**src/rtl/glb_tile_streamer_pkg.sv**
```systemverilog
// Shared definitions for the GLB tile streamer.
//   tile_state_t : sequencer state / phase encoding (also exported for debug)
//   GLB_ADDR_W   : GLB word-address width
//   GLB_DATA_W   : GLB / stream data width
//   next_phase() : first phase after `cur` whose word count is nonzero
package glb_tile_streamer_pkg;

    localparam int GLB_ADDR_W = 16;
    localparam int GLB_DATA_W = 32;

    typedef enum logic [2:0] {
        IDLE  = 3'd0,
        LD_W  = 3'd1,
        LD_IF = 3'd2,
        LD_IP = 3'd3,
        ST_OP = 3'd4,
        FIN   = 3'd5
    } tile_state_t;

    // nz = {op, ip, if, w} nonzero flags. Phases run in enum order, so a
    // phase is a candidate only if it comes after the current one.
    function automatic tile_state_t next_phase(tile_state_t cur, logic [3:0] nz);
        tile_state_t nxt;
        nxt = FIN;
        if (cur < LD_W && nz[0])
            nxt = LD_W;
        else if (cur < LD_IF && nz[1])
            nxt = LD_IF;
        else if (cur < LD_IP && nz[2])
            nxt = LD_IP;
        else if (cur < ST_OP && nz[3])
            nxt = ST_OP;
        return nxt;
    endfunction

endpackage

```
**src/rtl/glb_rd_skid.sv**
```systemverilog
// Two-entry FIFO that absorbs the one-cycle SRAM read latency so the
// downstream stream can stall without losing words.
//   clk, reset : clock, synchronous active-high reset
//   flush      : synchronous clear (same effect as reset)
//   push       : write push_data into the tail
//   pop        : drop the head entry
//   head       : current head entry (meaningful only when count != 0)
//   count      : number of stored entries (0..2)
// The caller never pushes when full or pops when empty.
module glb_rd_skid
    import glb_tile_streamer_pkg::*;
#(
    parameter int DATA_W = GLB_DATA_W
) (
    input  logic              clk,
    input  logic              reset,
    input  logic              flush,
    input  logic              push,
    input  logic [DATA_W-1:0] push_data,
    input  logic              pop,
    output logic [DATA_W-1:0] head,
    output logic [1:0]        count
);

    logic [DATA_W-1:0] store [2];
    logic              wr_ptr;
    logic              rd_ptr;

    always_ff @(posedge clk) begin
        if (reset || flush) begin
            wr_ptr <= 1'b0;
            rd_ptr <= 1'b0;
            count  <= 2'd0;
        end else begin
            if (push) begin
                store[wr_ptr] <= push_data;
                wr_ptr        <= ~wr_ptr;
            end
            if (pop)
                rd_ptr <= ~rd_ptr;
            count <= count + {1'b0, push} - {1'b0, pop};
        end
    end

    assign head = store[rd_ptr];

endmodule

```
**src/rtl/glb_tile_streamer.sv**
```systemverilog
// GLB-side tile sequencer around the convolution unit. One start pulse runs
// one tile: weight, ifmap and ipsum words are read from the GLB and streamed
// out on cu_data, then opsum words coming back are written into the GLB.
//   start / *_base / *_words : tile launch and per-phase configuration
//   busy, done               : tile status
//   glb_*                    : synchronous-read SRAM port (rdata 1 cycle later)
//   cu_data, valid_*, ready_*: load streams toward the conv unit
//   cu_opsum, valid_op, ready_op : opsum stream from the conv unit
//   dbg_state                : current sequencer state (tile_state_t encoding)
// Handshake: a word transfers in any cycle where valid and ready are both 1;
// once valid is raised, it and its data stay unchanged until that transfer.
module glb_tile_streamer
    import glb_tile_streamer_pkg::*;
#(
    parameter int ADDR_W = GLB_ADDR_W,
    parameter int DATA_W = GLB_DATA_W,
    parameter int CNT_W  = 8
) (
    input  logic              clk,
    input  logic              reset,
    input  logic              start,
    input  logic [ADDR_W-1:0] w_base,
    input  logic [ADDR_W-1:0] if_base,
    input  logic [ADDR_W-1:0] ip_base,
    input  logic [ADDR_W-1:0] op_base,
    input  logic [CNT_W-1:0]  w_words,
    input  logic [CNT_W-1:0]  if_words,
    input  logic [CNT_W-1:0]  ip_words,
    input  logic [CNT_W-1:0]  op_words,
    output logic              busy,
    output logic              done,
    output logic              glb_en,
    output logic              glb_we,
    output logic [ADDR_W-1:0] glb_addr,
    output logic [DATA_W-1:0] glb_wdata,
    input  logic [DATA_W-1:0] glb_rdata,
    output logic [DATA_W-1:0] cu_data,
    output logic              valid_w,
    output logic              valid_if,
    output logic              valid_ip,
    input  logic              ready_w,
    input  logic              ready_if,
    input  logic              ready_ip,
    input  logic [DATA_W-1:0] cu_opsum,
    input  logic              valid_op,
    output logic              ready_op,
    output logic [2:0]        dbg_state
);

    tile_state_t       state;
    logic [ADDR_W-1:0] w_base_q, if_base_q, ip_base_q, op_base_q;
    logic [CNT_W-1:0]  w_words_q, if_words_q, ip_words_q, op_words_q;
    logic [CNT_W-1:0]  issued, accepted, written;
    logic              inflight;

    logic [ADDR_W-1:0] cur_base;
    logic [CNT_W-1:0]  cur_words;
    logic              cur_ready;
    logic              is_load, strm_valid, pop, rd_issue, wr_fire;
    logic [1:0]        fifo_count;
    logic [DATA_W-1:0] fifo_head;
    logic [3:0]        nz_in, nz_q;

    assign nz_in = {op_words != '0, ip_words != '0, if_words != '0, w_words != '0};
    assign nz_q  = {op_words_q != '0, ip_words_q != '0, if_words_q != '0, w_words_q != '0};

    always_comb begin
        cur_base  = '0;
        cur_words = '0;
        cur_ready = 1'b0;
        case (state)
            LD_W:    begin cur_base = w_base_q;  cur_words = w_words_q;  cur_ready = ready_w;  end
            LD_IF:   begin cur_base = if_base_q; cur_words = if_words_q; cur_ready = ready_if; end
            LD_IP:   begin cur_base = ip_base_q; cur_words = ip_words_q; cur_ready = ready_ip; end
            default: begin cur_base = '0;        cur_words = '0;         cur_ready = 1'b0;     end
        endcase
    end

    assign is_load    = (state == LD_W) || (state == LD_IF) || (state == LD_IP);
    assign strm_valid = is_load && (fifo_count != 2'd0);
    assign pop        = strm_valid && cur_ready;

    // Words buffered plus the read in flight, after this cycle's pop, must
    // leave a free FIFO slot for the word a new read returns next cycle.
    assign rd_issue = is_load && (issued < cur_words) &&
                      (({1'b0, fifo_count} + {2'b0, inflight} - {2'b0, pop}) < 3'd2);

    assign ready_op = (state == ST_OP) && (written < op_words_q);
    assign wr_fire  = ready_op && valid_op;

    assign glb_en    = rd_issue || wr_fire;
    assign glb_we    = wr_fire;
    assign glb_addr  = wr_fire  ? op_base_q + ADDR_W'(written) :
                       rd_issue ? cur_base + ADDR_W'(issued) : '0;
    assign glb_wdata = wr_fire ? cu_opsum : '0;

    assign cu_data   = strm_valid ? fifo_head : '0;
    assign valid_w   = strm_valid && (state == LD_W);
    assign valid_if  = strm_valid && (state == LD_IF);
    assign valid_ip  = strm_valid && (state == LD_IP);
    assign busy      = (state != IDLE);
    assign done      = (state == FIN);
    assign dbg_state = state;

    glb_rd_skid #(.DATA_W(DATA_W)) u_skid (
        .clk       (clk),
        .reset     (reset),
        .flush     (state == FIN),
        .push      (inflight),
        .push_data (glb_rdata),
        .pop       (pop),
        .head      (fifo_head),
        .count     (fifo_count)
    );

    always_ff @(posedge clk) begin
        if (reset) begin
            state      <= IDLE;
            w_base_q   <= '0;
            if_base_q  <= '0;
            ip_base_q  <= '0;
            op_base_q  <= '0;
            w_words_q  <= '0;
            if_words_q <= '0;
            ip_words_q <= '0;
            op_words_q <= '0;
            issued     <= '0;
            accepted   <= '0;
            written    <= '0;
            inflight   <= 1'b0;
        end else begin
            inflight <= rd_issue;
            case (state)
                IDLE: begin
                    if (start) begin
                        w_base_q   <= w_base;
                        if_base_q  <= if_base;
                        ip_base_q  <= ip_base;
                        op_base_q  <= op_base;
                        w_words_q  <= w_words;
                        if_words_q <= if_words;
                        ip_words_q <= ip_words;
                        op_words_q <= op_words;
                        issued     <= '0;
                        accepted   <= '0;
                        written    <= '0;
                        state      <= next_phase(IDLE, nz_in);
                    end
                end
                LD_W, LD_IF, LD_IP: begin
                    // Every issued word has been accepted, so the FIFO and
                    // the read pipe are empty before the phase changes.
                    if (accepted == cur_words) begin
                        issued   <= '0;
                        accepted <= '0;
                        state    <= next_phase(state, nz_q);
                    end else begin
                        if (rd_issue)
                            issued <= issued + CNT_W'(1);
                        if (pop)
                            accepted <= accepted + CNT_W'(1);
                    end
                end
                ST_OP: begin
                    if (written == op_words_q) begin
                        written <= '0;
                        state   <= FIN;
                    end else if (wr_fire) begin
                        written <= written + CNT_W'(1);
                    end
                end
                FIN:     state <= IDLE;
                default: state <= IDLE;
            endcase
        end
    end

endmodule

```
**config.mk**
```make
export PLATFORM = asap7
export DESIGN_NAME = glb_tile_streamer
export DESIGN_NICKNAME = d
export VERILOG_FILES = /design/src/rtl/glb_tile_streamer_pkg.sv /design/src/rtl/glb_rd_skid.sv /design/src/rtl/glb_tile_streamer.sv
export SDC_FILE = /design/constraint.sdc
export NUM_CORES = 1
export LEC_CHECK = 0
export BUFFER_PORTS_ARGS = -buffer_cell BUFx2_ASAP7_75t_R
export CAP_MARGIN = 5
export CORE_ASPECT_RATIO = 0.5
export CORE_MARGIN = 2
export CORE_UTILIZATION = 45
export CORNER = TC
export CTS_BUF_LIST = BUFx4_ASAP7_75t_R BUFx8_ASAP7_75t_R
export CTS_CLUSTER_DIAMETER = 40
export DETAILED_ROUTE_END_ITERATION = 6
export MAX_ROUTING_LAYER = M5
export PLACE_DENSITY = 0.72
export REMOVE_ABC_BUFFERS = 1
export SYNTH_ARGS = -nofsm -noshare
export SYNTH_HDL_FRONTEND = slang
export SYNTH_HIERARCHICAL = 1
export SYNTH_MINIMUM_KEEP_SIZE = 0
export SYNTH_SLANG_ARGS = --single-unit
```
**constraint.sdc**
```tcl
# times in ps, capacitances in fF
create_clock -name clk -period 580 [get_ports clk]
set_input_delay 116 -clock clk [delete_from_list [all_inputs] [get_ports clk]]
set_output_delay 116 -clock clk [all_outputs]
set_load 0.5 [all_outputs]
```
**asap7_excerpts/config.mk**
```make
# From asap7/config.mk (excerpt)
# A value set with ?= is a default, which the design's own settings replace.
export DONT_USE_CELLS          = *x1p*_ASAP7* *xp*_ASAP7*
export DONT_USE_CELLS          += SDF* ICG*
export IO_PLACER_H             ?= M4
export IO_PLACER_V             ?= M5
export PLACE_DENSITY ?= 0.60
export MIN_ROUTING_LAYER       ?= M2
export MIN_CLK_ROUTING_LAYER   ?= M4
export MAX_ROUTING_LAYER       ?= M7
```
**asap7_excerpts/tech.lef**
```lef
# From asap7/lef/asap7_tech_1x_201209.lef (excerpt)
LAYER M1
  TYPE ROUTING ;
  DIRECTION VERTICAL ;
  PITCH 0.036 ;
  WIDTH 0.018 ;
END M1
LAYER M2
  TYPE ROUTING ;
  DIRECTION HORIZONTAL ;
  WIDTH 0.018 ;
  PITCH 0.045 0.036 ;
END M2
LAYER M3
  TYPE ROUTING ;
  DIRECTION VERTICAL ;
  PITCH 0.036 ;
  WIDTH 0.018 ;
END M3
LAYER M4
  TYPE ROUTING ;
  DIRECTION HORIZONTAL ;
  PITCH 0.048 ;
  WIDTH 0.024 ;
END M4
LAYER M5
  TYPE ROUTING ;
  DIRECTION VERTICAL ;
  PITCH 0.048 ;
  WIDTH 0.024 ;
END M5
LAYER M6
  TYPE ROUTING ;
  DIRECTION HORIZONTAL ;
  PITCH 0.064 ;
  WIDTH 0.032 ;
END M6
LAYER M7
  TYPE ROUTING ;
  DIRECTION VERTICAL ;
  PITCH 0.064 ;
  WIDTH 0.032 ;
  TYPE ROUTING ;
  DIRECTION VERTICAL ;
END M7
# From asap7/lef/asap7sc7p5t_28_R_1x_220121a.lef (excerpt)
SITE asap7sc7p5t
  CLASS CORE ;
  SIZE 0.054 BY 0.270 ;
END asap7sc7p5t
```
**asap7_excerpts/setRC.tcl**
```tcl
# From asap7/setRC.tcl (excerpt)
# kohm/um and fF/um, for estimates until the routed wires are extracted.
set_layer_rc -layer M2 -resistance 4.62311E-02 -capacitance 1.84542E-01
set_layer_rc -layer M3 -resistance 3.63251E-02 -capacitance 1.53955E-01
set_layer_rc -layer M4 -resistance 2.03083E-02 -capacitance 1.89434E-01
set_layer_rc -layer M5 -resistance 1.93005E-02 -capacitance 1.71593E-01
set_layer_rc -layer M6 -resistance 1.18619E-02 -capacitance 1.76146E-01
set_layer_rc -layer M7 -resistance 1.25311E-02 -capacitance 1.47030E-01
set_wire_rc -signal -resistance 3.23151E-02 -capacitance 1.73323E-01
set_wire_rc -clock -resistance 5.13971E-02 -capacitance 1.44549E-01
```
**asap7_excerpts/cells.lib**
```liberty
/* An excerpt, not the whole library; the values are those that the flow read. Cells: for some kinds
   of gate, the type with the most instances after synthesis of the first run. Some cells of the
   worst setup path after layout of the first run are included. Delay tables are given for some arcs
   of that path. Of an arc's conditions, only those that set its delay on the path are kept. Units
   and nominal conditions, the same in each file, are given once. Everything else is left out. */
/* asap7/lib/NLDM/asap7sc7p5t_OA_RVT_TT_nldm_211120.lib.gz */
library (asap7sc7p5t_OA_RVT_TT_nldm_211120) {
  delay_model : table_lookup;
  capacitive_load_unit (1,ff);
  leakage_power_unit : "1pW";
  time_unit : "1ps";
  voltage_unit : "1V";
  nom_temperature : 25;
  nom_voltage : 0.7;
  operating_conditions (PVT_0P7V_25C) {
    process : 1;
    temperature : 25;
    voltage : 0.7;
  }
  cell (OA211x2_ASAP7_75t_R) {
    area : 0.11664;
    leakage_power () {
      value : 158.446;
    }
    pin (Y) {
      direction : output;
      function : "(A1 * B * C) + (A2 * B * C)";
    }
    pin (A1) {
      direction : input;
      capacitance : 0.488092;
    }
    pin (A2) {
      direction : input;
      capacitance : 0.516908;
    }
    pin (B) {
      direction : input;
      capacitance : 0.393812;
    }
    pin (C) {
      direction : input;
      capacitance : 0.404454;
    }
  }
}
/* asap7/lib/NLDM/asap7sc7p5t_SEQ_RVT_TT_nldm_220123.lib */
library (asap7sc7p5t_SEQ_RVT_TT_nldm_220123) {
  cell (DFFHQNx1_ASAP7_75t_R) {
    area : 0.2916;
    leakage_power () {
      value : 229.737;
    }
    pin (QN) {
      direction : output;
      function : "IQN";
    }
    pin (CLK) {
      direction : input;
      capacitance : 0.474736;
    }
    pin (D) {
      direction : input;
      capacitance : 0.558822;
    }
    ff (IQN,IQNN) {
      clocked_on : "CLK";
      next_state : "!D";
    }
  }
}
/* asap7/lib/NLDM/asap7sc7p5t_SIMPLE_RVT_TT_nldm_211120.lib.gz */
library (asap7sc7p5t_SIMPLE_RVT_TT_nldm_211120) {
  lu_table_template (delay_template_7x7_x1) {
    variable_1 : input_net_transition;
    variable_2 : total_output_net_capacitance;
  }
  cell (MAJx2_ASAP7_75t_R) {
    area : 0.13122;
    pin (Y) {
      direction : output;
      function : "(A * B) + (A * C) + (B * C)";
      timing () {
        related_pin : "A";
        timing_sense : positive_unate;
        timing_type : combinational;
        when : "(B * !C)";
        cell_fall (delay_template_7x7_x1) {
          index_1 ("5, 10, 20, 40, 80, 160, 320");
          index_2 ("1.44, 2.88, 5.76, 11.52, 23.04, 46.08, 92.16");
          values ( \
            "25.9085, 29.4575, 35.3143, 45.5243, 64.6556, 102.246, 177.167", \
            "27.2903, 30.8403, 36.6887, 46.9086, 66.0383, 103.63, 178.558", \
            "30.4606, 34.0096, 39.8619, 50.0828, 69.221, 106.822, 181.745", \
            "36.6689, 40.2145, 46.0678, 56.2548, 75.4074, 112.994, 187.931", \
            "46.0994, 49.8746, 55.8938, 66.3094, 85.5854, 123.175, 198.113", \
            "59.1421, 63.1117, 69.4743, 79.9527, 99.2506, 137.094, 212.067", \
            "76.7644, 81.3324, 88.1767, 99.0392, 118.339, 156.168, 231.184" \
          );
        }
      }
    }
    pin (A) {
      direction : input;
      capacitance : 0.597618;
    }
    pin (B) {
      direction : input;
      capacitance : 1.12771;
    }
    pin (C) {
      direction : input;
      capacitance : 0.95901;
    }
  }
  cell (NAND2x1_ASAP7_75t_R) {
    area : 0.08748;
    leakage_power () {
      value : 91.2355;
    }
    pin (Y) {
      direction : output;
      function : "(!A) + (!B)";
    }
    pin (A) {
      direction : input;
      capacitance : 0.990183;
    }
    pin (B) {
      direction : input;
      capacitance : 0.990331;
    }
  }
  cell (OR4x1_ASAP7_75t_R) {
    area : 0.10206;
    pin (Y) {
      direction : output;
      function : "(A) + (B) + (C) + (D)";
      timing () {
        related_pin : "A";
        timing_sense : positive_unate;
        timing_type : combinational;
        cell_fall (delay_template_7x7_x1) {
          index_1 ("5, 10, 20, 40, 80, 160, 320");
          index_2 ("0.72, 1.44, 2.88, 5.76, 11.52, 23.04, 46.08");
          values ( \
            "31.7586, 35.8419, 42.4204, 53.4668, 73.1916, 110.874, 185.607", \
            "32.5444, 36.6141, 43.2247, 54.2586, 73.9771, 111.687, 186.401", \
            "34.8746, 38.9533, 45.5377, 56.5837, 76.3293, 114.017, 188.751", \
            "40.6072, 44.657, 51.1899, 62.2446, 81.9758, 119.677, 194.4", \
            "49.3428, 53.5045, 60.4767, 71.8602, 91.7959, 129.553, 204.302", \
            "62.3564, 66.7744, 73.6248, 84.9738, 105.066, 143.264, 217.928", \
            "81.5583, 86.2878, 93.4991, 105.023, 125.225, 163.369, 238.772" \
          );
        }
      }
    }
    pin (A) {
      direction : input;
      capacitance : 0.596175;
    }
    pin (B) {
      direction : input;
      capacitance : 0.551855;
    }
    pin (C) {
      direction : input;
      capacitance : 0.547777;
    }
    pin (D) {
      direction : input;
      capacitance : 0.567232;
    }
  }
  cell (XOR2x2_ASAP7_75t_R) {
    area : 0.16038;
    pin (Y) {
      direction : output;
      function : "(A * !B) + (!A * B)";
      timing () {
        related_pin : "A";
        timing_sense : positive_unate;
        timing_type : combinational;
        when : "!B";
        cell_fall (delay_template_7x7_x1) {
          index_1 ("5, 10, 20, 40, 80, 160, 320");
          index_2 ("1.44, 2.88, 5.76, 11.52, 23.04, 46.08, 92.16");
          values ( \
            "26.1759, 29.8043, 35.7132, 45.9602, 65.1221, 102.716, 177.642", \
            "27.5639, 31.1877, 37.0978, 47.3571, 66.5034, 104.11, 179.029", \
            "30.7629, 34.3756, 40.287, 50.5458, 69.7226, 107.319, 182.252", \
            "37.2892, 40.904, 46.8308, 57.1119, 76.2887, 113.86, 188.787", \
            "47.2866, 51.0769, 57.1851, 67.6485, 86.8907, 124.51, 199.455", \
            "60.94, 65.0795, 71.4726, 82.0373, 101.366, 139.153, 214.097", \
            "79.6934, 84.3807, 91.3588, 102.344, 121.768, 159.486, 234.448" \
          );
        }
      }
    }
    pin (A) {
      direction : input;
      capacitance : 0.920837;
    }
    pin (B) {
      direction : input;
      capacitance : 0.972031;
    }
  }
}
```
# The excerpt's cells in the synthesized netlist of the first run
[synth_cells_by_type]
columns = ["cell", "count", "total_area_um2"]
rows = [
  ["DFFHQNx1", 193, 56.279],
  ["NAND2x1", 136, 11.897],
  ["OA211x2", 128, 14.930],
  ["MAJx2", 14, 1.837],
  ["OR4x1", 14, 1.429],
  ["XOR2x2", 11, 1.764],
  ["types not in the excerpt (40)", 860, 80.613],
  ["total", 1356, 168.749],
]

# Worst setup path after layout of the first run, arc by arc
# With extracted wires. A load is pins plus wire; the timer also models wire resistance, so a delay can differ from the table's value at that load.
[layout_path_start]
kind = "flip-flop to output port"
launch_clk_at_ps = 66.9
[layout_arcs]
columns = ["cell", "arc", "edges", "wire_delay_in_ps", "input_transition_ps", "fanout", "load_fF", "cell_delay_ps", "out_arrival_ps"]
rows = [
  ["DFFHQNx1", "CLK to QN", "rise to fall", 0.0, 21.2, 2, 1.35, 55.3, 122.3],
  ["OR2x2", "B to Y", "fall to fall", 0.1, 24.2, 2, 1.40, 28.4, 150.8],
  ["MAJx2", "A to Y", "fall to fall", 0.1, 11.1, 1, 0.87, 26.2, 177.1],
  ["MAJx2", "A to Y", "fall to fall", 0.1, 10.2, 2, 1.96, 28.6, 205.8],
  ["INVx2", "A to Y", "fall to rise", 0.1, 14.3, 1, 1.60, 9.8, 215.7],
  ["FAx1", "CI to CON", "rise to fall", 0.1, 10.9, 2, 1.74, 22.1, 237.9],
  ["MAJx2", "C to Y", "fall to fall", 0.1, 38.4, 1, 1.10, 35.6, 273.6],
  ["MAJx2", "C to Y", "fall to fall", 0.1, 11.6, 2, 1.69, 29.8, 303.5],
  ["MAJx2", "C to Y", "fall to fall", 0.1, 13.9, 1, 1.30, 29.5, 333.0],
  ["MAJx2", "C to Y", "fall to fall", 0.2, 12.9, 2, 1.44, 29.5, 362.7],
  ["OR3x1", "A to Y", "fall to fall", 0.1, 12.8, 2, 1.85, 32.8, 395.6],
  ["OR4x1", "A to Y", "fall to fall", 0.2, 20.4, 3, 2.16, 42.3, 438.1],
  ["OR3x1", "B to Y", "fall to fall", 0.1, 24.9, 2, 1.64, 36.4, 474.7],
  ["XOR2x2", "A to Y", "fall to fall", 0.1, 18.7, 1, 0.57, 28.2, 502.9],
  ["AO32x1", "A3 to Y", "fall to fall", 0.0, 9.1, 1, 0.80, 31.4, 534.4],
  ["BUFx3", "A to Y", "fall to fall", 0.1, 13.7, 1, 0.76, 18.6, 553.1],
]
[layout_capture]
arrival_ps = 553.2
t_required_ps = 464.0
path_slack_ps = -89.2

==> results of run 1 <==
kinds of logic after synthesis:
group	after synthesis	synth area share, %
buffers and inverters	234	9.09
adder cells (fa/ha/maj)	17	1.45
AO/OA/AOI/OAI	413	27.4
flip-flops	193	33.4
AND/OR/NAND/NOR	450	24.1
XOR/XNOR	49	4.68
state kept, by name (all words and copies together) (netlist names), named ones only:
| name | cells |
|---|---|
| accepted | 8 |
| ip_base_q | 16 |
| dbg_state | 3 |
| u_skid/rd_ptr | 1 |
| u_skid/count | 2 |
| op_words_q | 8 |
| w_base_q | 16 |
| op_base_q | 16 |
| written | 8 |
| inflight | 1 |
| issued | 8 |
| u_skid/wr_ptr | 1 |
| ip_words_q | 8 |
| if_words_q | 8 |
| if_base_q | 16 |
| w_words_q | 8 |
| u_skid/store | 64 |
metrics by stage:
| step | instance area, sq um | hold slack, ps | instances | util, % | TNS, ps |
|---|---|---|---|---|---|
| after floorplan | 159 | 66.4 | 1242 | - | -42463 |
| after global placement | 186 | 68.8 | 1678 | 50.4 | -45.3 |
| after detailed placement | 186 | 69.9 | 1678 | 50.4 | -72.0 |
| after CTS | 195 | 65.4 | 1730 | 52.8 | -770 |
| after global routing | 195 | 64.6 | 1735 | 52.9 | -911 |
| final | 195 | 69.6 | 1735 | 52.9 | -699 |
cell usage after synthesis, drive strengths merged (15+ instances only):
master  number  area share [%]
AND2        76             3.9
AND3        58             3.0
AO21       139             7.7
AO32        22             1.5
AOI21       15             1.0
BUF        114             5.9
DFFHQN     193              33
INV        120             3.1
NAND2      136             7.1
NOR2        79             4.1
OA21        58             3.5
OA211      128             8.8
OAI21       17             1.2
OR3         43             2.2
XNOR2       37             3.5
how the worst max path moves through the flow:
stage,start,end,slack [ps],depth (start not counted)
final,op_base_q[0],glb_addr[15],-89,15
after global routing,op_base_q[0],glb_addr[15],-104,15
after CTS,op_base_q[0],glb_addr[15],-105,15
after detailed placement,written[0],glb_addr[15],-37,15
after global placement,op_base_q[0],glb_addr[15],-32,15
after floorplan,dbg_state[1],if_base_q[0],-385,5
power groups by stage:
stage / logic, mW / registers (mW) / clock network, mW
finish: 0.918 / 0.707 / 0.279
global route: 0.958 / 0.714 / 0.296
CTS: 0.904 / 0.708 / 0.284
detailed placement: 0.861 / 0.723 / 0
global placement: 0.849 / 0.721 / 0
floorplan: 0.720 / 0.732 / 0
repair_timing:
| action | 4_1_cts | 5_1_grt |
|---|---|---|
| resized for setup | 44 | 8 |
| setup buffers | 18 | 7 |
| gates cloned | 2 | 3 |
| endpoints found under the hold margin | 0 | 0 |
| endpoints found under the setup margin | 15 | 49 |
| pin swaps | 32 | 27 |
cell type report:
class / count / area, sq um / area share (%)
inverter: 120 / 5.37 / 2.75
clock inverter: 14 / 2.32 / 1.19
tap: 126 / 3.67 / 1.88
timing repair buffer: 333 / 26.7 / 13.7
sequential: 193 / 56.3 / 28.8
clock buffer: 18 / 3.15 / 1.61
multi-input combinational: 931 / 97.8 / 50.1
metal layers:
metal | global-route usage [%] | part of all wire, % | up-vias
M3 | 17.9 | 50 | 804
M5 | 3.98 | 7.3 | 0
M4 | 2.43 | 8.1 | 244
M2 | 17.3 | 34 | 7013
M1 | - | - | 5163
M6 | - | 0 | 0
M7 | - | 0 | -
==> metrics.md, run 1 <==
| Metric | Value |
|---|---|
| Outcome | complete, but fails checks |
| Failing checks | setup timing |
| Root Buffer | BUFx8 |
| Fin. Hold Viols | 0 |
| Post-layout min period | roughly 670 ps |
| Synth Instances | 1356 |
| Cell area power density | 9750 mW/mm^2 |
| RSZ-0062 raised after global routing | yes |
| CTS sink cnt | between 150 and 200 |
| Post-Syn Area | between 150 and 200 sq um |
| Area delta synth->final | 15.7% |
| Yosys cell types | 46 |
| CP endpoint kind | output port |
| Antenna diode count | 0 |
| Worst Path Required | around 460 ps |
| Pins Over Slew Limit | 0 |
| Hold Crit Class | in -> reg |
| # DRC | 0 |
| Share of layout cells above drive strength 1 | between 40 and 50% |
| Critical path class | reg -> out |
| CTS Buf Count | 17 |
| Critical Path, Cell by Cell | OR2x2 -> MAJx2 -> MAJx2 -> INVx2 -> FAx1 -> MAJx2 -> MAJx2 -> MAJx2 -> MAJx2 -> OR3x1 -> OR4x1 -> OR3x1 -> XOR2x2 -> AO32x1 -> BUFx3 |
| CP delay by family, top | adder cells |
| Vias in the first global route | roughly 12k |
| WL final | about 4000 um |
| M3 WL post-DR | a little over 2000 um |
| Port buffer count | approximately 260 |
| CP max FO | 3 |
| Clk buf depth | 2 |
| Max Fclk | between 1 and 1.5 GHz |
| Vias per cell | about 7.6 |
| Clk pwr share | between 10 and 15% |
| Reg2reg path depth | 12 |
| YS warnings | 33 |
| Sequential share of power | a little under two fifths |
| Post-DP HPWL | ~3100 um |
| Post-CTS Hold Fix Bufs | 0 |
| Starting DRT DRC Count | 339 |
| Final Setup Violations | 13 |
| Most common cell after layout, fill and taps aside | BUFx2 |
| # IOs | roughly 260 |
| First-pass GRT wire length | approximately 6300 um |
| CTS tree | done |
| Die Span Y | 17.7 um |
| Crit path buf inv count | 2 |
| Vias | 13.2k |
| Worst-path clk slew | 22 ps |
| Total Power | approximately 1.9 mW |
| Reg2reg end | dbg_state[1] |
| RePlAce Congestion | 0.659 |
| Dominant synthesized flop cell | DFFHQNx1 |
| CP Launch Type | flop |
| Async SR Flop Fraction | 0% |
| R2r startpoint | dbg_state[1] |
| Hold path start | glb_rdata[31] |
| Clk Latency, worst-skew pair | 67 ps |
| Internal | between 1 and 1.5 mW |
| WL M2 | roughly 1400 um |
| Die Area | about 560 sq um |
| Starting density of the core | 45.7% |
| DP Worst Slack | -37.1 ps |
| H-tree depth | 4 |
| Pin count of the biggest net entering global routing | 99 |
| # rows | 50 |
| Most frequent cells in the layout | 240 x BUFx2, 191 x DFFHQNx1, 133 x NAND2x1, 128 x OA211x2, 114 x INVx1 |
| Hold Path Sink | u_skid/store[1][31] |
| Seq/Total Area, Yosys | around 33% |
| Lkg Pwr | about 190 nW |
| DIE WIDTH | about 31 um |
| Comb pwr share | between 40% and 50% |
| R2R Setup Slk | approximately 95 ps |
| Routed wl M4 | 335 um |
| Number of fillers in the final layout | ~1.9k |
| Relative slew slack | 16.0% |
| Clock skew | 5.75 ps |
| Max incr delay on CP | 55 ps |
| Max cap viols | 0 |
| Final WS setup | -89.2 ps |
| Avg Inst Size Synth | approximately 0.12 sq um |
| Gr ovfl total | 0 |
| Hold Crit Depth | 2 |
| Gr usage total | roughly 11% |
| Final Net Count | 1766 |
| Synth Register Bits | between 150 and 200 |
| Crit share post-route | 115% |
| Worst-margin pin slew | ~270 ps |
| Routed len/inst | ~2.4 um |
| Total core area | approximately 370 sq um |
| Worst path most repeated cell | MAJx2 |
| Worst Path Arrival | between 500 and 600 ps |
| Sw Pwr | a little under 700 uW |
| Switching part of the total | a little over a third |
| 1st-pass router iterations | 4 |
| Maximum vdd drop | between 0.003 and 0.004 V |
| Crit path max-delay cell type | DFFHQNx1 |
| Final ANT Viol Nets | 0 |
Note: power is estimated with default switching activity, not from simulation.
==> run 2, diff against run 1 <==
CORE_UTILIZATION = 50   (was 45)
GPL_TIMING_DRIVEN = 0   (was not set)
PLACE_DENSITY = 0.78   (was 0.72)
==> run 2 against run 1 <==
  * Sequential share of layout area is 0.69 points lower
  * Non-clock buffer count rose by 13
  * Worst hold slack got worse by 0.89 ps
  * Clock-buffer cell count increased by 1
  * The run still ends with setup timing unresolved
  * Design area is 2.6% higher
  * Register-to-register slack worse by 96 ps
  * Sequential power about the same
  * Die area is 8.3% lower
  * Flip-flop and latch count unchanged
==> metrics.md, run 2 (synthesis results as in run 1) <==
| Metric | Value |
|---|---|
| Vias in the first global route | between 10k and 15k |
| Placed cell count | 1645 |
| Worst-path clk slew | ~23 ps |
| # rows | 47 |
| Clk buf depth | 2 |
| Most common cell after layout, fill and taps aside | BUFx2 |
| RePlAce Congestion | ~0.63 |
| CP delay by family, top | compound AO/OA/AOI/OAI gates |
| CTS Buf Count | 17 |
| Routed len/inst | 2.49 um |
| First-pass GRT wire length | around 6400 um |
| Total core area | about 330 sq um |
| Max FFs per register | 64 |
| Cell area power density | ~9900 mW/mm^2 |
| Max Fclk | 1.44 GHz |
| DIE WIDTH | around 30 um |
| Number of fillers in the final layout | 1595 |
| Clk pwr share | roughly 14% |
| Clock skew | 6.04 ps |
| DP Worst Slack | -239 ps |
| Gr ovfl total | 0 |
| Worst Path Arrival | about 580 ps |
| CP endpoint kind | output port |
| Hold Crit Class | in -> reg |
| Post-CTS Hold Fix Bufs | 0 |
| Pins Over Slew Limit | 0 |
| Root Buffer | BUFx8 |
| Crit share post-route | 120% |
| Max incr delay on CP | ~70 ps |
| Sequential share of power | 35.7% |
| CTS sink cnt | 193 |
| Lkg Pwr | roughly 200 nW |
| Die Area | roughly 510 sq um |
| Die Span Y | about 17 um |
| Max cap viols | 0 |
| Worst Path Required | between 400 and 500 ps |
| Port buffer count | 257 |
| H-tree depth | 4 |
| 1st-pass router iterations | 4 |
| Antenna diode count | 0 |
| Post-layout min period | slightly below 700 ps |
| Share of layout cells above drive strength 1 | approximately half |
| Clk Latency, worst-skew pair | 69 ps |
| Maximum vdd drop | around 0.0034 V |
| Most frequent cells in the layout | 242 x BUFx2, 186 x DFFHQNx1, 131 x NAND2x1, 128 x OA211x2, 113 x INVx1 |
| Failing checks | setup timing |
| Total Power | around 2.0 mW |
| Switching part of the total | 35.4% |
| Fin. Hold Viols | 0 |
| R2R Setup Slk | -2 ps |
| Vias per cell | roughly 7.8 |
| Final Net Count | between 1.5k and 2k |
| # DRC | 0 |
| Crit path max-delay cell type | DFFHQNx3 |
| WL final | about 4300 um |
| Pin count of the biggest net entering global routing | 43 |
| Worst-margin pin slew | around 170 ps |
| Starting DRT DRC Count | ~370 |
| Final ANT Viol Nets | 0 |
| CP Launch Type | flop |
| Internal | 1.28 mW |
| Outcome | complete, but fails checks |
| Final WS setup | -115 ps |
| Crit path buf inv count | 5 |
| Area delta synth->final | 18.8% |
| Relative slew slack | 47.6% |
| Critical Path, Cell by Cell | BUFx6f -> INVx8 -> OR3x2 -> OA22x2 -> INVx2 -> FAx1 -> OR3x1 -> OA22x2 -> OA211x2 -> OA21x2 -> OA31x2 -> BUFx6f -> NOR2x1 -> XNOR2x2 -> AO32x1 -> BUFx2 |
| Final core utilization | approximately three fifths |
| Comb pwr share | between 50% and 60% |
| Largest register by flop count | u_skid/store |
| Final setup TNS | -1298 ps |
| Sw Pwr | approximately 700 uW |
| CTS tree | done |
| Gr usage total | 12.8% |
| Vias | roughly 14k |
| Starting density of the core | 51.3% |
| CP max FO | 7 |
| Post-DP HPWL | about 3000 um |
| RSZ-0062 raised after global routing | yes |
| Non-filler cells, final | ~1.7k |
| # IOs | approximately 260 |
| Final Setup Violations | 18 |
| Critical path class | reg -> out |
## run 2: cell types whose count changed in the layout (fill, tap and decap cells not counted), sizes merged
cell	delta
INV	+1
AND3	+1
BUF	+14
CKINVDC	-1
## run 2: repair_timing
item                       in CTS  in global routing
setup endpoints to repair     183                 35
gates resized for setup        47                 30
setup buffers                  39                 20
pin swaps                      24                 27
cloned                          4                  2
## run 2: worst reg2reg max path, stage by stage (launching register included)
cell	delay, ps
DFFHQNx3	77
BUFx6f	24
BUFx6f	20
BUFx12f	20
BUFx6f	20
BUFx6f	20
BUFx6f	20
BUFx3	18
AND2x2	23
NAND2x1	23
INVx2	55
NAND2x2	71
BUFx6f	35
BUFx10	32
BUFx10	33
BUFx10	36
NAND2x1	14
OA211x2	35
## run 2: final timing paths
check / from / endpoint / cells past startpoint
hold reg to reg: u_skid/store[1][2] / u_skid/store[1][2] / 2
setup reg to reg: dbg_state[0] / if_words_q[7] / 17
setup / recovery: dbg_state[0] / glb_addr[9] / 16
hold / removal: glb_rdata[23] / u_skid/store[0][23] / 2
## run 2: area by class of cell
class                      count  area [sq um]  share of cell area [%]
tap                          118          3.44                    1.72
multi-input combinational    932          98.1                    49.0
sequential                   193          56.4                    28.1
inverter                     120          5.86                    2.92
clock inverter                13          1.68                   0.837
timing repair buffer         346          31.6                    15.7
timing repair inverter         1        0.0875                  0.0437
clock buffer                  19          3.25                    1.62
## run 2: power groups by stage
stage	sequential [mW]	clock, mW	combinational (mW)
2_1_floorplan	0.732	0	0.720
6_report	0.708	0.275	0.999
3_5_place_dp	0.737	0	0.852
5_1_grt	0.715	0.288	1.04
3_3_place_gp	0.745	0	0.848
4_1_cts	0.707	0.276	0.941
## run 2: metrics by stage
| stage | instance area, sq um | hold slack (ps) |
|---|---|---|
| after global placement | 181 | 69.5 |
| after floorplan | 159 | 66.4 |
| after CTS | 197 | 66.1 |
| after global routing | 200 | 65.0 |
| final | 200 | 68.7 |
| after detailed placement | 187 | 70.9 |
## run 2: layer usage
metal  up-vias  wire [um]  global-route usage (%)
M6           0          0                       -
M7           -          0                       -
M1        5194          -                       -
M4         288        446                    3.32
M3         940       2090                    20.1
M2        7142       1450                    19.8
M5           0        355                    4.70
==> run 3, diff against run 2 <==
CELL_PAD_IN_SITES_DETAIL_PLACEMENT = 1   (was not set)
CELL_PAD_IN_SITES_GLOBAL_PLACEMENT = 2   (was not set)
CORE_UTILIZATION = 33   (was 50)
PLACE_DENSITY = 0.81   (was 0.78)
REMOVE_ABC_BUFFERS = not set   (was 1)
==> run 3 against run 2 <==
  * The run still ends with setup timing unresolved
  * Global-route usage down 1.5 points
  * Sequential share of layout area down 0.36 points
  * Clock skew up 0.22 ps
  * Clock power up 1%
  * Sequential power down 0.6%
  * Total power up 0.43%
  * Combinational power about the same
  * First-iteration DRC count down 25%
  * Utilization down 20 points
  * Critical path type unchanged
  * Critical endpoint is now glb_addr[15]
  * Largest power group unchanged
==> metrics.md, run 3 (synthesis results as in run 1) <==
| Metric | Value |
|---|---|
| Total core area | ~500 sq um |
| Most frequent cells in the layout | 321 x BUFx2, 193 x DFFHQNx1, 132 x NAND2x1, 128 x OA211x2, 115 x INVx1 |
| Area after DPL | about 190 sq um |
| Worst path most repeated cell | MAJx2 |
| Max cap viols | 0 |
| Failing checks | setup timing |
| Hold Crit Class | in -> reg |
| Critical Path, Cell by Cell | OR2x6 -> MAJx2 -> MAJx2 -> INVx2 -> FAx1 -> MAJx2 -> MAJx2 -> MAJx2 -> MAJx2 -> OR3x1 -> OR4x1 -> OR3x1 -> XOR2x2 -> AO32x1 -> BUFx3 |
| GR peak layer | M2 |
| GR Util M2 | ~19% |
| Routed len/inst | around 2.9 um |
| Crit path buf inv count | 2 |
| Worst-path clk slew | 21 ps |
| CTS sink cnt | slightly below 200 |
| Most common cell after layout, fill and taps aside | BUFx2 |
| Post-layout min period | approximately 700 ps |
| Vias | 13.9k |
| Cell area power density | about 9800 mW/mm^2 |
| Crit path max-delay cell type | DFFHQNx1 |
| Clk buf depth | 2 |
| M4 Usage GRT | 1.94% |
| CP delay by family, top | adder cells |
| Vias in the first global route | between 10k and 15k |
| Max FFs per register | between 60 and 70 |
| CTS tree | done |
| Final ANT Viol Nets | 0 |
| WL M2 | around 2100 um |
| 1st-pass router iterations | 4 |
| Maximum vdd drop | just under 0.003 V |
| Die Area | roughly 700 sq um |
| Vias per cell | around 7.6 |
| Relative slew slack | roughly three quarters |
| Final WS setup | -120 ps |
| RePlAce Congestion | approximately 0.65 |
| First-pass GRT wire length | between 7000 and 8000 um |
| Final Net Count | ~1.8k |
| Worst Path Required | about 460 ps |
| Lkg Pwr | between 150 and 200 nW |
| Clock skew | about 6.3 ps |
| CP Launch Type | flop |
| Worst Path Arrival | ~580 ps |
| CTS Buf Count | 17 |
| CP endpoint kind | output port |
| Final Setup Violations | 16 |
| Starting density of the core | between 30% and 40% |
| Fin. Hold Viols | 0 |
| CP max FO | 3 |
| # rows | 58 |
| Starting DRT DRC Count | 276 |
| Antenna diode count | 0 |
| DIE WIDTH | 36.0 um |
| Grt M3 use | between 10% and 20% |
| Critical path class | reg -> out |
| Share of layout cells above drive strength 1 | between 50% and 60% |
| Post-DP HPWL | 4200 um |
| WL final | 5370 um |
| Crit share post-route | 121% |
| Clk Latency, worst-skew pair | 70 ps |
| Largest register by flop count | u_skid/store |
| Max Fclk | roughly 1.4 GHz |
| Outcome | complete, but fails checks |
| Number of fillers in the final layout | between 3k and 4k |
| Design Area, Final | 203 sq um |
| H-tree depth | 4 |
| Max incr delay on CP | 61 ps |
| RSZ-0062 raised after global routing | yes |
| Syn nets | roughly 1.5k |
| Worst-margin pin slew | between 80 and 90 ps |
| Final setup TNS | -1013 ps |
| Port buffer count | ~260 |
| M3 WL post-DR | around 2500 um |
| Routed wl M4 | about 360 um |
| Post-CTS Hold Fix Bufs | 0 |
| Area delta synth->final | 20.1% |
| # IOs | approximately 260 |
| Pins Over Slew Limit | 0 |
| Pin count of the biggest net entering global routing | 18 |
| Die Span Y | approximately 20 um |
| Gr ovfl total | 0 |
| # DRC | 0 |
| Gr usage total | ~11% |
| Root Buffer | BUFx8 |
-- run 3: metrics by stage --
stage	std cells	hold slack (ps)	power [mW]	worst slack (ps)	utilization [%]
final	1828	67.7	1.99	-120	40.5
after floorplan	1356	67.4	1.47	-57.0	-
after global placement	1759	70.9	1.64	-101	38.4
after CTS	1819	62.9	1.97	-128	40.3
after global routing	1828	63.0	2.06	-139	40.5
after detailed placement	1759	71.4	1.64	-102	38.4
-- run 3: final timing paths --
path,depth (start not counted),slack (ps),startpoint,endpoint
hold / removal,2,68,glb_rdata[2],u_skid/store[1][2]
setup / recovery,15,-120,op_base_q[0],glb_addr[15]
setup reg to reg,11,95,dbg_state[1],op_base_q[7]
hold reg to reg,2,72,u_skid/store[1][2],u_skid/store[1][2]
-- run 3: area by class of cell --
| class | instances | area (sq um) | area share [%] |
|---|---|---|---|
| Buffer | 111 | 10.7 | 5.30 |
| Clock buffer | 19 | 3.25 | 1.60 |
| Clock inverter | 13 | 1.85 | 0.914 |
| Inverter | 120 | 5.39 | 2.66 |
| Multi-Input combinational cell | 929 | 97.9 | 48.3 |
| Sequential cell | 193 | 56.3 | 27.8 |
| Tap cell | 146 | 4.26 | 2.10 |
| Timing Repair Buffer | 297 | 22.9 | 11.3 |
-- run 3: repair_timing --
action,4_1_cts,5_1_grt
setup endpoints to repair,16,17
pin swaps,34,20
setup buffers,30,14
gates cloned,0,1
resized for setup,64,13
-- run 3: layer usage --
| layer | vias to the layer above | part of all wire (%) |
|---|---|---|
| M7 | - | 0 |
| M6 | 0 | 0 |
| M5 | 0 | 7.1 |
| M4 | 271 | 6.6 |
| M3 | 730 | 47 |
| M2 | 7597 | 40 |
| M1 | 5307 | - |
-- run 3: power breakdown --
part           internal, mW  switching [mW]
registers             0.608          0.0956
logic                 0.543           0.464
clock network         0.120           0.159
-- run 3: worst register-to-register path: stages, from the launching register on --
cell,delay (ps)
DFFHQNx1,54
BUFx6f,26
BUFx3,26
BUFx2,34
BUFx2,45
AND2x2,39
NAND2x1,24
INVx1,29
NAND2x1,51
BUFx2,53
BUFx2,46
OA211x2,46
